## src/rtl/lc3b_types.sv

```systemverilog
// Shared LC-3b datapath types, plus the scoreboard's default depth and busy-mask type.
package lc3b_types;

    typedef logic [15:0] lc3b_word;
    typedef logic [2:0]  lc3b_reg;
    typedef logic [7:0]  lc3b_regmask;

    // One pending write per pipeline stage between decode and write-back.
    localparam int SB_MAX_INFLIGHT = 3;

endpackage

```

## src/rtl/sb_counter.sv

```systemverilog
// One register's pending-writer counter: +inc, -dec_a, -dec_b, clear wins,
// clamps at 0 (flagging underflow) and saturates at MAX.
module sb_counter #(
    parameter int MAX   = 3,
    parameter int CNT_W = $clog2(MAX + 1)
) (
    input  logic             clk_i,
    input  logic             reset_i,
    input  logic             inc_i,
    input  logic             dec_a_i,
    input  logic             dec_b_i,
    input  logic             clr_i,
    output logic [CNT_W-1:0] count_o,
    output logic             underflow_o
);

    localparam int W1 = CNT_W + 1;

    logic [CNT_W-1:0] count_q, count_d;
    logic [W1-1:0]    up, down, diff;

    always_comb begin
        up          = {1'b0, count_q} + W1'(inc_i);
        down        = W1'(dec_a_i) + W1'(dec_b_i);
        diff        = up - down;
        underflow_o = 1'b0;
        count_d     = diff[CNT_W-1:0];
        if (clr_i) begin
            count_d = '0;
        end else if (up < down) begin
            count_d     = '0;
            underflow_o = 1'b1;
        end else if (diff > W1'(MAX)) begin
            count_d = CNT_W'(MAX);
        end
    end

    always_ff @(posedge clk_i) begin
        if (reset_i) count_q <= '0;
        else         count_q <= count_d;
    end

    assign count_o = count_q;

endmodule

```

## src/rtl/regfile_scoreboard.sv

```systemverilog
// Decode-stage register scoreboard: per-register pending-write counts drive the stall.
// Optional SCOREBOARD_WB_BYPASS_EN lets a source issue in its producer's write-back cycle.
module regfile_scoreboard
    import lc3b_types::*;
#(
    parameter int MAX_INFLIGHT = SB_MAX_INFLIGHT
) (
    input  logic        clk,
    input  logic        reset,
    input  logic        id_valid,
    input  lc3b_reg     id_sr1,
    input  lc3b_reg     id_sr2,
    input  logic        id_sr1_used,
    input  logic        id_sr2_used,
    input  lc3b_reg     id_dest,
    input  logic        id_dest_used,
    output logic        id_stall,
    output logic        id_issue,
    input  logic        wb_valid,
    input  lc3b_reg     wb_dest,
    input  logic        squash_valid,
    input  lc3b_reg     squash_dest,
    input  logic        flush_all,
    output lc3b_regmask busy_mask,
    output logic        sb_err
);

    localparam int CNT_W = $clog2(MAX_INFLIGHT + 1);

    logic [CNT_W-1:0] cnt [8];
    logic [7:0]       uflow;
    logic             sr1_haz, sr2_haz, dest_full;
    lc3b_regmask      busy_mask_q, busy_mask_d;
    logic             sb_err_q, sb_err_d;

    always_comb begin
        sr1_haz   = cnt[id_sr1] != '0;
        sr2_haz   = cnt[id_sr2] != '0;
`ifdef SCOREBOARD_WB_BYPASS_EN
        // Last pending writer retiring now: regfile write-through supplies the value.
        if (wb_valid && wb_dest == id_sr1 && cnt[id_sr1] == CNT_W'(1)) sr1_haz = 1'b0;
        if (wb_valid && wb_dest == id_sr2 && cnt[id_sr2] == CNT_W'(1)) sr2_haz = 1'b0;
`endif
        dest_full = cnt[id_dest] == CNT_W'(MAX_INFLIGHT);
    end

    assign id_stall = id_valid & ((sr1_haz & id_sr1_used) | (sr2_haz & id_sr2_used) |
                                  (dest_full & id_dest_used));
    assign id_issue = id_valid & ~id_stall;

    generate
        for (genvar r = 0; r < 8; r++) begin : g_cnt
            sb_counter #(.MAX(MAX_INFLIGHT), .CNT_W(CNT_W)) u_cnt (
                .clk_i       (clk),
                .reset_i     (reset),
                .inc_i       (id_issue & id_dest_used & (id_dest == lc3b_reg'(r))),
                .dec_a_i     (wb_valid & (wb_dest == lc3b_reg'(r))),
                .dec_b_i     (squash_valid & (squash_dest == lc3b_reg'(r))),
                .clr_i       (flush_all),
                .count_o     (cnt[r]),
                .underflow_o (uflow[r])
            );
            assign busy_mask_d[r] = cnt[r] != '0;
        end
    endgenerate

    assign sb_err_d = sb_err_q | (|uflow);

    always_ff @(posedge clk) begin
        if (reset) begin
            busy_mask_q <= '0;
            sb_err_q    <= 1'b0;
        end else begin
            busy_mask_q <= busy_mask_d;
            sb_err_q    <= sb_err_d;
        end
    end

    assign busy_mask = busy_mask_q;
    assign sb_err    = sb_err_q;

endmodule

```

## config.mk

```make
export PLATFORM = asap7
export DESIGN_NAME = regfile_scoreboard
export DESIGN_NICKNAME = d
export VERILOG_FILES = /design/src/rtl/lc3b_types.sv /design/src/rtl/sb_counter.sv /design/src/rtl/regfile_scoreboard.sv
export SDC_FILE = /design/constraint.sdc
export NUM_CORES = 1
export LEC_CHECK = 0
export ABC_AREA = 1
export ABC_CLOCK_PERIOD_IN_PS = 840
export BUFFER_PORTS_ARGS = -buffer_cell BUFx2_ASAP7_75t_R
export CAP_MARGIN = 20
export CORE_MARGIN = 1
export CORE_UTILIZATION = 25
export CORNER = WC
export CTS_CLUSTER_SIZE = 20
export DETAILED_ROUTE_END_ITERATION = 7
export GPL_TIMING_DRIVEN = 0
export PLACE_DENSITY = 0.54
export SETUP_SLACK_MARGIN = 5.0
export SYNTH_ARGS = -nofsm -noshare
export SYNTH_HDL_FRONTEND = slang
export SYNTH_SLANG_ARGS = --single-unit
```

## constraint.sdc

```tcl
# times in ps, capacitances in fF
create_clock -name clk -period 840 [get_ports clk]
set_input_delay 126 -clock clk [delete_from_list [all_inputs] [get_ports clk]]
set_output_delay 126 -clock clk [all_outputs]
set_load 10 [all_outputs]
```

# After elaboration in Yosys (flattened, before gate mapping)
# Index checks and enable logic that the tools add are counted.
# Widths: inputs -> output; s select.
[word_totals]
regBits = 25
in_bits = 24
output_inout_bits = 11
word_cells = 167
[op_classes]
n_addsub = 24
n_lt_le_gt_ge = 19
eq_ne = 22
mux = 33
bitwise = 37
n_reduce_logical = 22
[op_table]
columns = ["operator", "count"]
rows = [
  ["$eq 3x3->1 const B", 12],
  ["$and 1x1->1", 30],
  ["$mux 2", 14],
  ["$add 2x1->3", 8],
  ["$gt 3x2->1 const B", 8],
  ["$lt 3x3->1", 8],
  ["$reduce_or 3->1", 8],
  ["$sub 3x3->3", 8],
  ["$reduce_bool 2->1", 10],
  ["$bmux 2 s3", 3],
  ["$eq 3x2->1 const B", 6],
  ["$add 1x1->2", 8],
  ["$mux 1", 16],
  ["$ge 4x4->1 const B", 3],
  ["$not 3->4", 3],
  ["$eq 3x1->1 const B", 3],
  ["$logic_not 3->1", 3],
  ["$reduce_or 8->1", 1],
  ["$or 1x1->1", 3],
  ["$eq 2x2->1 const B", 1],
  ["$not 1->1", 1],
]

# Longest topological paths before layout
# Gate-level depths: netlist of run 1.
[depth]
depth_word = 19
mapped_depth = 17
mapped_depth_nobuf = 16

# By module
# A second synthesis of run 1 with hierarchy kept.
[unflattened]
cells_unflattened = 352
area_unflattened_um2 = 45.067
[modules_own_cells]
columns = ["module", "n_inst", "cells_per_inst", "area_each_um2", "seq_area_each_um2"]
rows = [
  ["sb_counter", 8, 25, 3.470, 0.583],
  ["regfile_scoreboard", 1, 152, 17.306, 2.624],
]

# Least setup slack after synthesis of run 1
# Ideal clock, no wire load.
[synth_timing]
path_kind = "input to register"
startpoint = "input id_dest[2]"
endpoint = "register sb_err_q, in the netlist sb_err"
setup_time_ps = 29.8
arrival_time_ps = 629.9
required_time_ps = 810.2
setup_slack_ps = 180.3
stages = 14
n_path_buf = 1
cell_sequence = "BUFx2 > INVx1 > AOI21x1 > NAND2x1 > AOI21x1 > NOR3x2 > NAND2x2 > NOR2x1 > NAND2x1 > NAND2x1 > FAx1 > INVx1 > AND5x1 > OAI22x1"
[synth_between]
elab_chain_len = 18
elab_cells_between_ends = 61
classes_between = "8 x add/sub; 8 x order compare; 8 x eq/ne; 19 x mux; 16 x bitwise; 2 x reduce/logical"
[synth_lines]
columns = ["item", "line_no", "rtl"]
rows = [
  ["start, declared", "regfile_scoreboard.sv:15", "input lc3b_reg id_dest,"],
  ["$not 3->4 (implied by the code) *", "regfile_scoreboard.sv:44", "dest_full = cnt[id_dest] == CNT_W'(MAX_INFLIGHT);"],
  ["$bmux 2 s3 *", "regfile_scoreboard.sv:44", ""],
  ["$mux 2 (implied by the code) * (2 in a row)", "regfile_scoreboard.sv:44", ""],
  ["$eq 2x2->1 *", "regfile_scoreboard.sv:44", ""],
  ["$and 1x1->1 *", "regfile_scoreboard.sv:48", "(dest_full & id_dest_used));"],
  ["$or 1x1->1 *", "regfile_scoreboard.sv:47", "assign id_stall = id_valid & ((sr1_haz & id_sr1_used) | (sr2_haz & id_sr2_used) |"],
  ["$and 1x1->1 *", "regfile_scoreboard.sv:47", ""],
  ["$not 1->1 *", "regfile_scoreboard.sv:49", "assign id_issue = id_valid & ~id_stall;"],
  ["(+1 left out)", "--", ""],
  ["net id_issue", "regfile_scoreboard.sv:18", "output logic id_issue,"],
  ["$and 1x1->1 *", "regfile_scoreboard.sv:56", ".inc_i (id_issue & id_dest_used & (id_dest == lc3b_reg'(r))),"],
  ["$and 1x1->1", "regfile_scoreboard.sv:56", ""],
  ["$add 2x1->3", "sb_counter.sv:23", "up = {1'b0, count_q} + W1'(inc_i);"],
  ["$lt 3x3->1", "sb_counter.sv:30", "end else if (up < down) begin"],
  ["$mux 1", "sb_counter.sv:30", ""],
  ["$mux 1", "sb_counter.sv:28", "if (clr_i) begin"],
  ["$reduce_or 8->1 *", "regfile_scoreboard.sv:67", "assign sb_err_d = sb_err_q | (|uflow);"],
  ["$or 1x1->1 *", "regfile_scoreboard.sv:67", ""],
  ["end signal, assigned", "regfile_scoreboard.sv:75", "sb_err_q <= sb_err_d;"],
  ["end, declared", "regfile_scoreboard.sv:34", "logic sb_err_q, sb_err_d;"],
]
# The timed path passes the listed nets; every way through them passes the cells marked *. The select of a mux whose other input is x is not followed.
# A chain may end at the register's enable or synchronous reset.

# Final worst setup path of run 1
[layout_timing]
startpoint = "input id_dest[0]"
endpoint = "register sb_err_q, in the netlist sb_err"
[layout_between]
elab_chain_len = 18
elab_cells_between_ends = 61
classes_between = "8 x add/sub; 8 x order compare; 8 x eq/ne; 19 x mux; 16 x bitwise; 2 x reduce/logical"
[layout_lines]
columns = ["item", "line_no"]
rows = [
  ["$not 3->4 (implied by the code)", "regfile_scoreboard.sv:44"],
  ["$bmux 2 s3", "regfile_scoreboard.sv:44"],
  ["$mux 2 (implied by the code) (2 in a row)", "regfile_scoreboard.sv:44"],
  ["$eq 2x2->1", "regfile_scoreboard.sv:44"],
  ["$and 1x1->1", "regfile_scoreboard.sv:48"],
  ["$or 1x1->1", "regfile_scoreboard.sv:47"],
  ["$and 1x1->1", "regfile_scoreboard.sv:47"],
  ["$not 1->1", "regfile_scoreboard.sv:49"],
  ["$and 1x1->1", "regfile_scoreboard.sv:49"],
  ["$and 1x1->1 (2 in a row)", "regfile_scoreboard.sv:56"],
  ["$add 2x1->3", "sb_counter.sv:23"],
  ["$lt 3x3->1", "sb_counter.sv:30"],
  ["$mux 1", "sb_counter.sv:30"],
  ["$mux 1", "sb_counter.sv:28"],
  ["$reduce_or 8->1 *", "regfile_scoreboard.sv:67"],
  ["$or 1x1->1 *", "regfile_scoreboard.sv:67"],
]
# Every way passes the cells marked *; elsewhere a longest branch is shown, timed or not. The select of a mux whose other input is x is not followed.

==> run_results.csv, run 1 <==
group,metric,value,unit
drt,route.detailed.drc,0,
floorplanning,io_pins,35,
power_and_ir_drop,powerDensity,1790,nW/um^2
synth,ys_seq_area_share,20.8,%
setup_path,cpMostUsedCell,"NAND2x1",
clocking,post-cts-setup-buffer-count,0,
synth,synthesis.nets,345,
final_layout,num-nets-final,382,
final_layout,num_antenna_cells,0,
clocking,clock-sinks,25,
timing,finalCritPeriodShare,76.0,%
synth,synth_top_area_share,20.8,%
clocking,clk_pin_slew,44,ps
drt,avgViaCountPerCell,5.71,
floorplanning,dieWidth,13.8,um
setup_path,critPathArrivalTime,717,ps
timing,fin_crit,639,ps
final_layout,final_cells,435,
synth,synth_flop_cell,"DFFHQNx1",
final_layout,drive_gt1_share,22.3,%
grt,grt_pass1_wl,1150,um
timing,slew_headroom,50.0,%
placed_design,hpwl,607,um
floorplanning,fp-row-count,43,
synth,ys_ff_latch,25,
clocking,clockBufferDepth,2,
synth,synth_area_leaders,"DFFHQNx1, OAI21x1, NAND2x1, NOR2x1, AND3x1",
floorplanning,fp.coreArea,137,sq um
placed_design,port_buffers,32,
grt,grt_pass1_vias,2487,
power_and_ir_drop,power,72.2,uW
synth,synth_top_cell_by_area,"DFFHQNx1",
synth,async_flop_share,0,%
final_layout,multi_input_area,23.9,sq um
power_and_ir_drop,peakVddDrop,0.576,mV
setup_path,slowest_stage,"AND5x1",
timing,rsz0062_at_grt,"false",
timing,hold_viol_final,0,
setup_path,worstPathMaxFanout,10,
placed_design,finalWeightedCongestion,0.546,
timing,clock_skew,4.73,ps
power_and_ir_drop,p_leak,446,nW
synth,yosys.cell_count.top_type,"INVx1",
grt,grt_start_max_net_pins,15,
setup_path,cp_cell_sequence,"BUFx2, BUFx12f, AND2x4, AOI22x1, NAND2x1, NAND2x1, AOI21x1, INVx2, NAND3x2, NOR2x2, AND3x1, OAI21x1, FAx1, INVx1, AND4x1, AND5x1, OAI22x1",
drt,route.vias.total,2486,
outcome,outcome,"finished clean",
floorplanning,die_area,191,sq um
final_layout,nFillCells,683,
drt,routed_wl,698,um
setup_path,end_kind,"flop",
grt,gr-usage-all-layers,4.62,%
setup_path,critPathKind,"input pin to flop",
clocking,tritoncts,"done",
floorplanning,die_y,13.8,um
setup_path,start_kind,"input pin",
synth,yosys_warnings,1,
synth,netlist_area,35.0,sq um
placed_design,dp.cells,431,
drt,routedWlPerCell,1.60,um
timing,fmaxAchievable,1.57,GHz
synth,postSynthAreaPerCell,0.112,sq um
clocking,clk_latency,80,ps
drt,drtIter0Drc,17,
setup_path,cpPeakStageDelay,64,ps
min_path,min_path_type,"input pin to flop",
drt,dr.pass1.iters,2,
grt,grt.overflow.total,0,
flow_run,drv_cap,0,
floorplanning,initial_core_util,25.6,%
clocking,ctsHtreeMaxLevel,1,
synth,synth_cells,313,
timing,worst_pin_slew,160,ps
clocking,cts_resized,0,
timing,drv_slew,0,
synth,synthTopCellsByCount,"INVx1, NAND2x1, NOR2x1, OAI21x1, AND3x1",
synth,synth_cell_types,26,
clocking,cts-root-buf,"BUFx4",
final_layout,seq_area,7.29,sq um
drt,ant_nets,0,
clocking,cts_buffers,3,
timing,setup_viol,0,
clocking,cts_hold_buf,0,
setup_path,cp.required,918,ps
final_layout,syn2layout_area_growth,15.3,%
timing,finalSetupTns,0,ps
-- where the power goes --
| group | internal, mW | leakage, nW | switching (mW) | total [mW] |
|---|---|---|---|---|
| clock | 0.00898 | 9.19 | 0.00910 | 0.0181 |
| combinational | 0.00838 | 372 | 0.0154 | 0.0241 |
| sequential | 0.0290 | 64.2 | 0.000872 | 0.0300 |
| total | 0.0464 | 446 | 0.0253 | 0.0722 |
-- per-stage QoR --
stage	cell area [sq um]	setup slack [ps]	hold WS [ps]	util [%]
floorplan	35.0	180	73.9	-
global placement	39.9	110	77.5	29.2
detailed placement	39.9	106	77.9	29.2
CTS	40.4	193	56.7	29.5
global route	40.4	165	56.6	29.5
finish	40.4	201	57.8	29.5
-- logic make-up after synthesis --
group           after synthesis  share of synthesized area (%)
simple gates                140                           39.9
buf+inv                      73                           10.9
compound gates               59                           20.0
flops                        25                           20.8
xor+xnor                      8                           3.66
fa+ha+maj                     8                           4.66
-- flip-flops by register name, indices dropped and copies added, names as in the netlist --
register and count:
g_cnt.u_cnt.count_o 16, busy_mask 8, sb_err 1
-- critical path: cells and delay by family --
family | cells | cell delay, ps
AOI/OAI and AO/OA | 4 | 110
buffers and inverters | 4 | 135
adders and majority gates | 1 | 33
and+or+nand+nor | 8 | 306
-- metal layers --
layer  up-vias  routed length (um)  global-route usage, %
M1        1035                   -                      -
M2        1349                 322                   11.3
M3          92                 320                   9.01
M4          10                  41                  0.907
M5           0                  14                   1.23
M6           0                   0                      0
M7           -                   0                      0
-- area by class of cell --
class                           instances  area share [%]
Sequential cell                        25            18.1
Timing Repair Buffer                   32            5.78
Tap cell                               86            6.21
Buffer                                  3            1.48
Multi-Input combinational cell        215            59.2
Clock buffer                            4            1.26
Inverter                               70            7.98
-- cells in the final DEF (no fill, tap or decap) --
master / count
OAI22x1: 2
BUFx2: 33
AOI22x1: 4
NOR3x1: 1
OAI21x1: 34
BUFx10: 1
DFFHQNx1: 25
AND5x1: 1
OA21x2: 3
AND4x1: 1
AND2x2: 10
AOI21x1: 16
NAND3x2: 1
NAND2x1: 42
AND2x4: 1
NOR2x1: 34
INVx2: 7
NOR2x2: 4
NAND2x2: 1
NAND3x1: 9
NOR3x2: 2
INVx3: 2
INVx1: 61
AND3x1: 33
BUFx4: 3
BUFx12f: 2
FAx1: 8
XOR2x2: 8
-- final timing paths --
kind	startpoint	to	slack (ps)	cells after the start
hold / removal	reset	sb_err	58	2
setup reg to reg	g_cnt[6].u_cnt.count_o[0]	sb_err	202	15
hold reg to reg	sb_err	sb_err	79	1
setup / recovery	id_dest[0]	sb_err	201	17
(Power assumes the default switching activity.)
==> inputs of run 2 (changes only) <==
--- a/config.mk
+++ b/config.mk
@@ -6,7 +6,7 @@
 export NUM_CORES = 1
 export LEC_CHECK = 0
 export ABC_AREA = 1
-export ABC_CLOCK_PERIOD_IN_PS = 840
+export ABC_CLOCK_PERIOD_IN_PS = 550
 export BUFFER_PORTS_ARGS = -buffer_cell BUFx2_ASAP7_75t_R
 export CAP_MARGIN = 20
 export CORE_MARGIN = 1
@@ -15,7 +15,7 @@
 export CTS_CLUSTER_SIZE = 20
 export DETAILED_ROUTE_END_ITERATION = 7
 export GPL_TIMING_DRIVEN = 0
-export PLACE_DENSITY = 0.54
+export PLACE_DENSITY = 0.55
 export SETUP_SLACK_MARGIN = 5.0
 export SYNTH_ARGS = -nofsm -noshare
 export SYNTH_HDL_FRONTEND = slang
==> constraint.sdc (replaced) <==
# times in ps, capacitances in fF
create_clock -name clk -period 550 [get_ports clk]
set_input_delay 82.5 -clock clk [delete_from_list [all_inputs] [get_ports clk]]
set_output_delay 82.5 -clock clk [all_outputs]
set_load 10 [all_outputs]
==> run_results.csv, run 2 (synthesized netlist as in run 1, its figures left out) <==
group,metric,value,unit
final_layout,syn2layout_area_growth,27.7,%
clocking,clock-sinks,25,
timing,clock_skew,5.34,ps
power_and_ir_drop,power,111,uW
clocking,clk_pin_slew,44,ps
setup_path,cp_cell_sequence,"NAND2x1, OAI21x1, NOR2x1, OAI21x1, NOR2x1, NOR2x1, NAND3x2, NOR3x2, BUFx6f, AOI21x1, OAI21x1, FAx1, INVx1, AND4x1, AND5x1, OAI22x1",
final_layout,mostFrequentLayoutCells,"BUFx2, INVx1, NAND2x1, OAI21x1, NOR2x1",
setup_path,critPathArrivalTime,694,ps
outcome,outcome,"finished with violations",
setup_path,critPathKind,"flop to flop",
floorplanning,die_area,191,sq um
power_and_ir_drop,p_int,70.2,uW
setup_path,cp.required,629,ps
timing,slew_headroom,47.3,%
power_and_ir_drop,seq_power_share,41.2,%
timing,drv_slew,0,
final_layout,post-route-util,32.7,%
power_and_ir_drop,powerDensity,2470,nW/um^2
floorplanning,die_y,13.8,um
floorplanning,io_pins,35,
power_and_ir_drop,p_leak,548,nW
final_layout,final_common_cell,"BUFx2",
grt,grt_pass1_vias,2649,
timing,finalCritPeriodShare,112,%
clocking,clockBufferDepth,2,
clocking,clk_latency,79,ps
clocking,ctsHtreeMaxLevel,1,
drt,dr.pass1.iters,2,
setup_path,cpPeakStageDelay,102,ps
setup_path,start_kind,"flop",
final_layout,num-nets-final,428,
clocking,cts_buffers,3,
floorplanning,initial_core_util,25.6,%
timing,worst_pin_slew,169,ps
timing,fin_ws,-65.3,ps
grt,grt.overflow.total,0,
floorplanning,dieWidth,13.8,um
timing,hold_viol_final,0,
clocking,tritoncts,"done",
drt,routedWlPerCell,1.53,um
drt,route.detailed.drc,0,
timing,rsz0062_at_grt,"true",
grt,grt_start_max_net_pins,14,
timing,setup_viol,17,
timing,fmaxAchievable,1.63,GHz
drt,routed_wl,734,um
final_layout,nFillCells,691,
min_path,min_path_type,"input pin to flop",
timing,finalSetupTns,-562,ps
placed_design,hpwl,603,um
drt,ant_nets,0,
placed_design,finalWeightedCongestion,0.539,
drt,route.vias.total,2674,
clocking,cts_hold_buf,0,
power_and_ir_drop,peakVddDrop,0.654,mV
drt,avgViaCountPerCell,5.56,
setup_path,critPathBufInv,2,
setup_path,worstPathMaxFanout,5,
floorplanning,fp.coreArea,137,sq um
outcome,violations,"negative setup slack",
setup_path,cp_top_family,"simple AND/OR/NAND/NOR gates",
final_layout,final_area,44.7,sq um
grt,grt_pass1_wl,1220,um
final_layout,drive_gt1_share,33.4,%
setup_path,end_kind,"flop",
power_and_ir_drop,power_frac_comb,38.3,%
power_and_ir_drop,p_sw_share,36.0,%
drt,drtIter0Drc,22,
final_layout,num_antenna_cells,0,
timing,fin_crit,615,ps
power_and_ir_drop,pwr-share-clk,20.5,%
placed_design,placed_area,39.9,sq um
clocking,cts-root-buf,"BUFx4",
floorplanning,fp-row-count,43,
power_and_ir_drop,netSwitchingPower,39.9,uW
grt,gr-usage-all-layers,4.88,%
setup_path,slowest_stage,"DFFHQNx1",
flow_run,drv_cap,0,
placed_design,port_buffers,32,
final_layout,largest_reg_flops,16,
## run 2: routing by layer
metal  GRT usage, %  up-vias  wire length (um)
M6                0        0                 0
M4            0.886        9                36
M2             11.9     1448               335
M5             1.20        0                12
M3             9.60       91               349
M7                0        -                 0
M1                -     1126                 -
## run 2: worst paths after layout
check | start | endpoint | slack [ps] | cells past startpoint
worst max register to register | g_cnt[5].u_cnt.count_o[1] | sb_err | -65 | 16
worst min register to register | sb_err | sb_err | 79 | 1
worst max-delay path | g_cnt[5].u_cnt.count_o[1] | sb_err | -65 | 16
worst min-delay path | reset | sb_err | 14 | 2
## run 2: cell type report
class,instances,area (sq um),area share [%]
clock buffers,4,0.379,0.847
plain buffers,3,0.598,1.34
repair buffers,78,6.42,14.3
flip-flops and latches,25,7.29,16.3
well taps,86,2.51,5.61
inverters,70,3.34,7.46
multi-input cells,215,24.2,54.1
## run 2: worst register-to-register path, stage by stage, from the launching register on
cell      delay (ps)
DFFHQNx1         102
NAND2x1           35
OAI21x1           27
NOR2x1            23
OAI21x1           29
NOR2x1            26
NOR2x1            30
NAND3x2           29
NOR3x2            29
BUFx6f            39
AOI21x1           20
OAI21x1           30
FAx1              32
INVx1             26
AND4x1            52
AND5x1            65
OAI22x1           20
## run 2: metrics by stage
step / instances / hold WS [ps] / setup WS, ps
2_1_floorplan: 313 / 73.9 / -59.2
3_3_place_gp: 431 / 77.5 / -140
3_5_place_dp: 431 / 79.4 / -144
4_1_cts: 475 / 15.1 / -67.3
5_1_grt: 481 / 14.1 / -95.1
6_report: 481 / 14.3 / -65.3
## run 2: power by group through the flow
stage | sequential, mW | clock (mW) | combinational (mW)
2_1_floorplan | 0.0474 | 0 | 0.0298
3_3_place_gp | 0.0476 | 0 | 0.0369
3_5_place_dp | 0.0476 | 0 | 0.0372
4_1_cts | 0.0456 | 0.0229 | 0.0413
5_1_grt | 0.0456 | 0.0243 | 0.0445
6_report | 0.0455 | 0.0227 | 0.0424
## run 2: repair_timing
| action | 4_1_cts | 5_1_grt |
|---|---|---|
| gates cloned | 0 | 0 |
| pin swaps | 30 | 16 |
| setup buffers | 40 | 6 |
| endpoints found under the setup margin | 19 | 19 |
| gates resized for setup | 14 | 5 |
==> inputs of run 3 (changes only) <==
--- a/config.mk
+++ b/config.mk
@@ -20,3 +20,4 @@
 export SYNTH_ARGS = -nofsm -noshare
 export SYNTH_HDL_FRONTEND = slang
 export SYNTH_SLANG_ARGS = --single-unit
+export TNS_END_PERCENT = 20
==> run_results.csv, run 3 (synthesized netlist as in run 1, its figures left out) <==
group,metric,value,unit
clocking,ctsHtreeMaxLevel,1,
timing,rsz0062_at_grt,"true",
setup_path,critPathBufInv,3,
min_path,hold_path_depth,2,
timing,setup_viol,17,
drt,drtIter0Drc,15,
clocking,clk_latency,79,ps
setup_path,cp_cell_sequence,"BUFx3, AND3x1, OAI21x1, NOR2x1, NOR2x1, NOR2x1, NAND3x2, NOR3x2, BUFx2, AOI21x1, OAI21x1, FAx1, INVx1, AND4x1, AND5x1, OAI22x1",
setup_path,critPathKind,"flop to flop",
timing,fin_ws,-58.3,ps
final_layout,final_common_cell,"INVx1",
drt,route.detailed.drc,0,
setup_path,slowest_stage,"DFFHQNx1",
power_and_ir_drop,p_leak,522,nW
grt,grt.overflow.total,0,
placed_design,hpwl,598,um
power_and_ir_drop,power,110,uW
setup_path,reg2reg_to,"sb_err",
clocking,tritoncts,"done",
power_and_ir_drop,powerDensity,2510,nW/um^2
floorplanning,die_y,13.8,um
final_layout,final_area,43.8,sq um
timing,hold_viol_final,0,
setup_path,critPathArrivalTime,686,ps
timing,slew_headroom,43.3,%
floorplanning,dieWidth,13.8,um
setup_path,r2r-start,"g_cnt[6].u_cnt.count_o[0]",
timing,fin_crit,608,ps
timing,drv_slew,0,
clocking,cts_buffers,3,
final_layout,largest_reg_flops,16,
floorplanning,die_area,191,sq um
outcome,outcome,"finished with violations",
clocking,clk_pin_slew,43,ps
power_and_ir_drop,peakVddDrop,0.808,mV
setup_path,r2r_setup_slack,-58,ps
setup_path,cp.required,628,ps
clocking,cts_hold_buf,0,
timing,worst_pin_slew,181,ps
timing,clock_skew,3.97,ps
floorplanning,initial_core_util,25.6,%
grt,grt_pass1_wl,1180,um
clocking,cts-root-buf,"BUFx4",
placed_design,port_buffers,32,
timing,finalCritPeriodShare,111,%
min_path,hold_start,"reset",
clocking,clock-sinks,25,
outcome,violations,"negative setup slack",
min_path,min_path_type,"input pin to flop",
drt,avgViaCountPerCell,5.63,
grt,grt_pass1_vias,2537,
setup_path,cp_top_family,"simple AND/OR/NAND/NOR gates",
placed_design,placed_area,39.9,sq um
flow_run,drv_cap,0,
timing,worst_hold_slack,15.0,ps
setup_path,end_kind,"flop",
final_layout,syn2layout_area_growth,25.1,%
clocking,clockBufferDepth,2,
drt,route.vias.total,2655,
final_layout,num_antenna_cells,0,
placed_design,finalWeightedCongestion,0.537,
min_path,hold_end,"sb_err",
drt,ant_nets,0,
final_layout,mostFrequentLayoutCells,"INVx1, BUFx2, NAND2x1, OAI21x1, NOR2x1",
drt,dr.pass1.iters,2,
timing,fmaxAchievable,1.64,GHz
setup_path,cpMostUsedCell,"NOR2x1",
grt,gr-usage-all-layers,4.73,%
floorplanning,io_pins,35,
grt,grt_start_max_net_pins,14,
drt,routed_wl,727,um
setup_path,r2r_cells,16,
floorplanning,fp.coreArea,137,sq um
floorplanning,fp-row-count,43,
setup_path,cpPeakStageDelay,95,ps
placed_design,dp_worst_setup_slack,-140,ps
final_layout,drive_gt1_share,31.3,%
drt,routedWlPerCell,1.54,um
setup_path,start_kind,"flop",
setup_path,worstPathMaxFanout,3,
final_layout,num-nets-final,419,
## run 3: cell count changes in the layout (fill, tap and decap cells not counted), moves of 2 or more
cell	previous run	this run
BUFx2	64	57
BUFx6f	5	3
INVx1	58	60
INVx2	10	8
## run 3: area by class of cell
class	count	area [sq um]
well taps	86	2.51
fillers	688	92.9
flip-flops and latches	25	7.29
repair buffers	69	5.58
plain buffers	3	0.598
clock buffers	4	0.379
inverters	70	3.24
multi-input cells	215	24.2
## run 3: repair_timing
item                                   in CTS  in global routing
resized for setup                          14                  5
pin swaps                                  24                  7
setup buffers                              30                  7
endpoints found under the hold margin       0                  0
setup endpoints to repair                  19                 19
## run 3: per-stage QoR
step                      std cells  setup TNS, ps  utilization [%]
after global placement          431          -1229             29.2
after detailed placement        431          -1302             29.2
after floorplan                 313           -358                -
final                           472           -433             32.0
after global routing            472           -961             32.0
after CTS                       465           -465             31.5
## run 3: how the worst max path moves through the flow
stage          slack [ps]                 startpoint     end  depth (start not counted)
6_report              -58  g_cnt[6].u_cnt.count_o[0]  sb_err                         16
4_1_cts               -63  g_cnt[4].u_cnt.count_o[0]  sb_err                         15
3_3_place_gp         -137                 id_dest[0]  sb_err                         17
5_1_grt               -83  g_cnt[6].u_cnt.count_o[0]  sb_err                         16
3_5_place_dp         -140                 id_dest[0]  sb_err                         17
2_1_floorplan         -65                 id_dest[2]  sb_err                         14
## run 3: power by group
group	internal (mW)	switching (mW)
clock	0.00915	0.0138
combinational	0.0162	0.0250
sequential	0.0444	0.00101
## run 3: worst reg2reg max path, delay by kind of cell, from the launching register on
family                     cells  stage delay (ps)
DFF                            1               95
AOI/OAI and AO/OA              4               86
buffers and inverters          3               99
and+or+nand+nor                8              293
adders and majority gates      1               34
## run 3: routing by layer
metal / global-route usage [%] / wire length (um) / vias up
M5: 1.23 / 13 / 0
M2: 11.8 / 331 / 1441
M4: 0.907 / 47 / 11
M6: 0 / 0 / 0
M7: 0 / 0 / -
M3: 8.98 / 334 / 93
M1: - / - / 1110
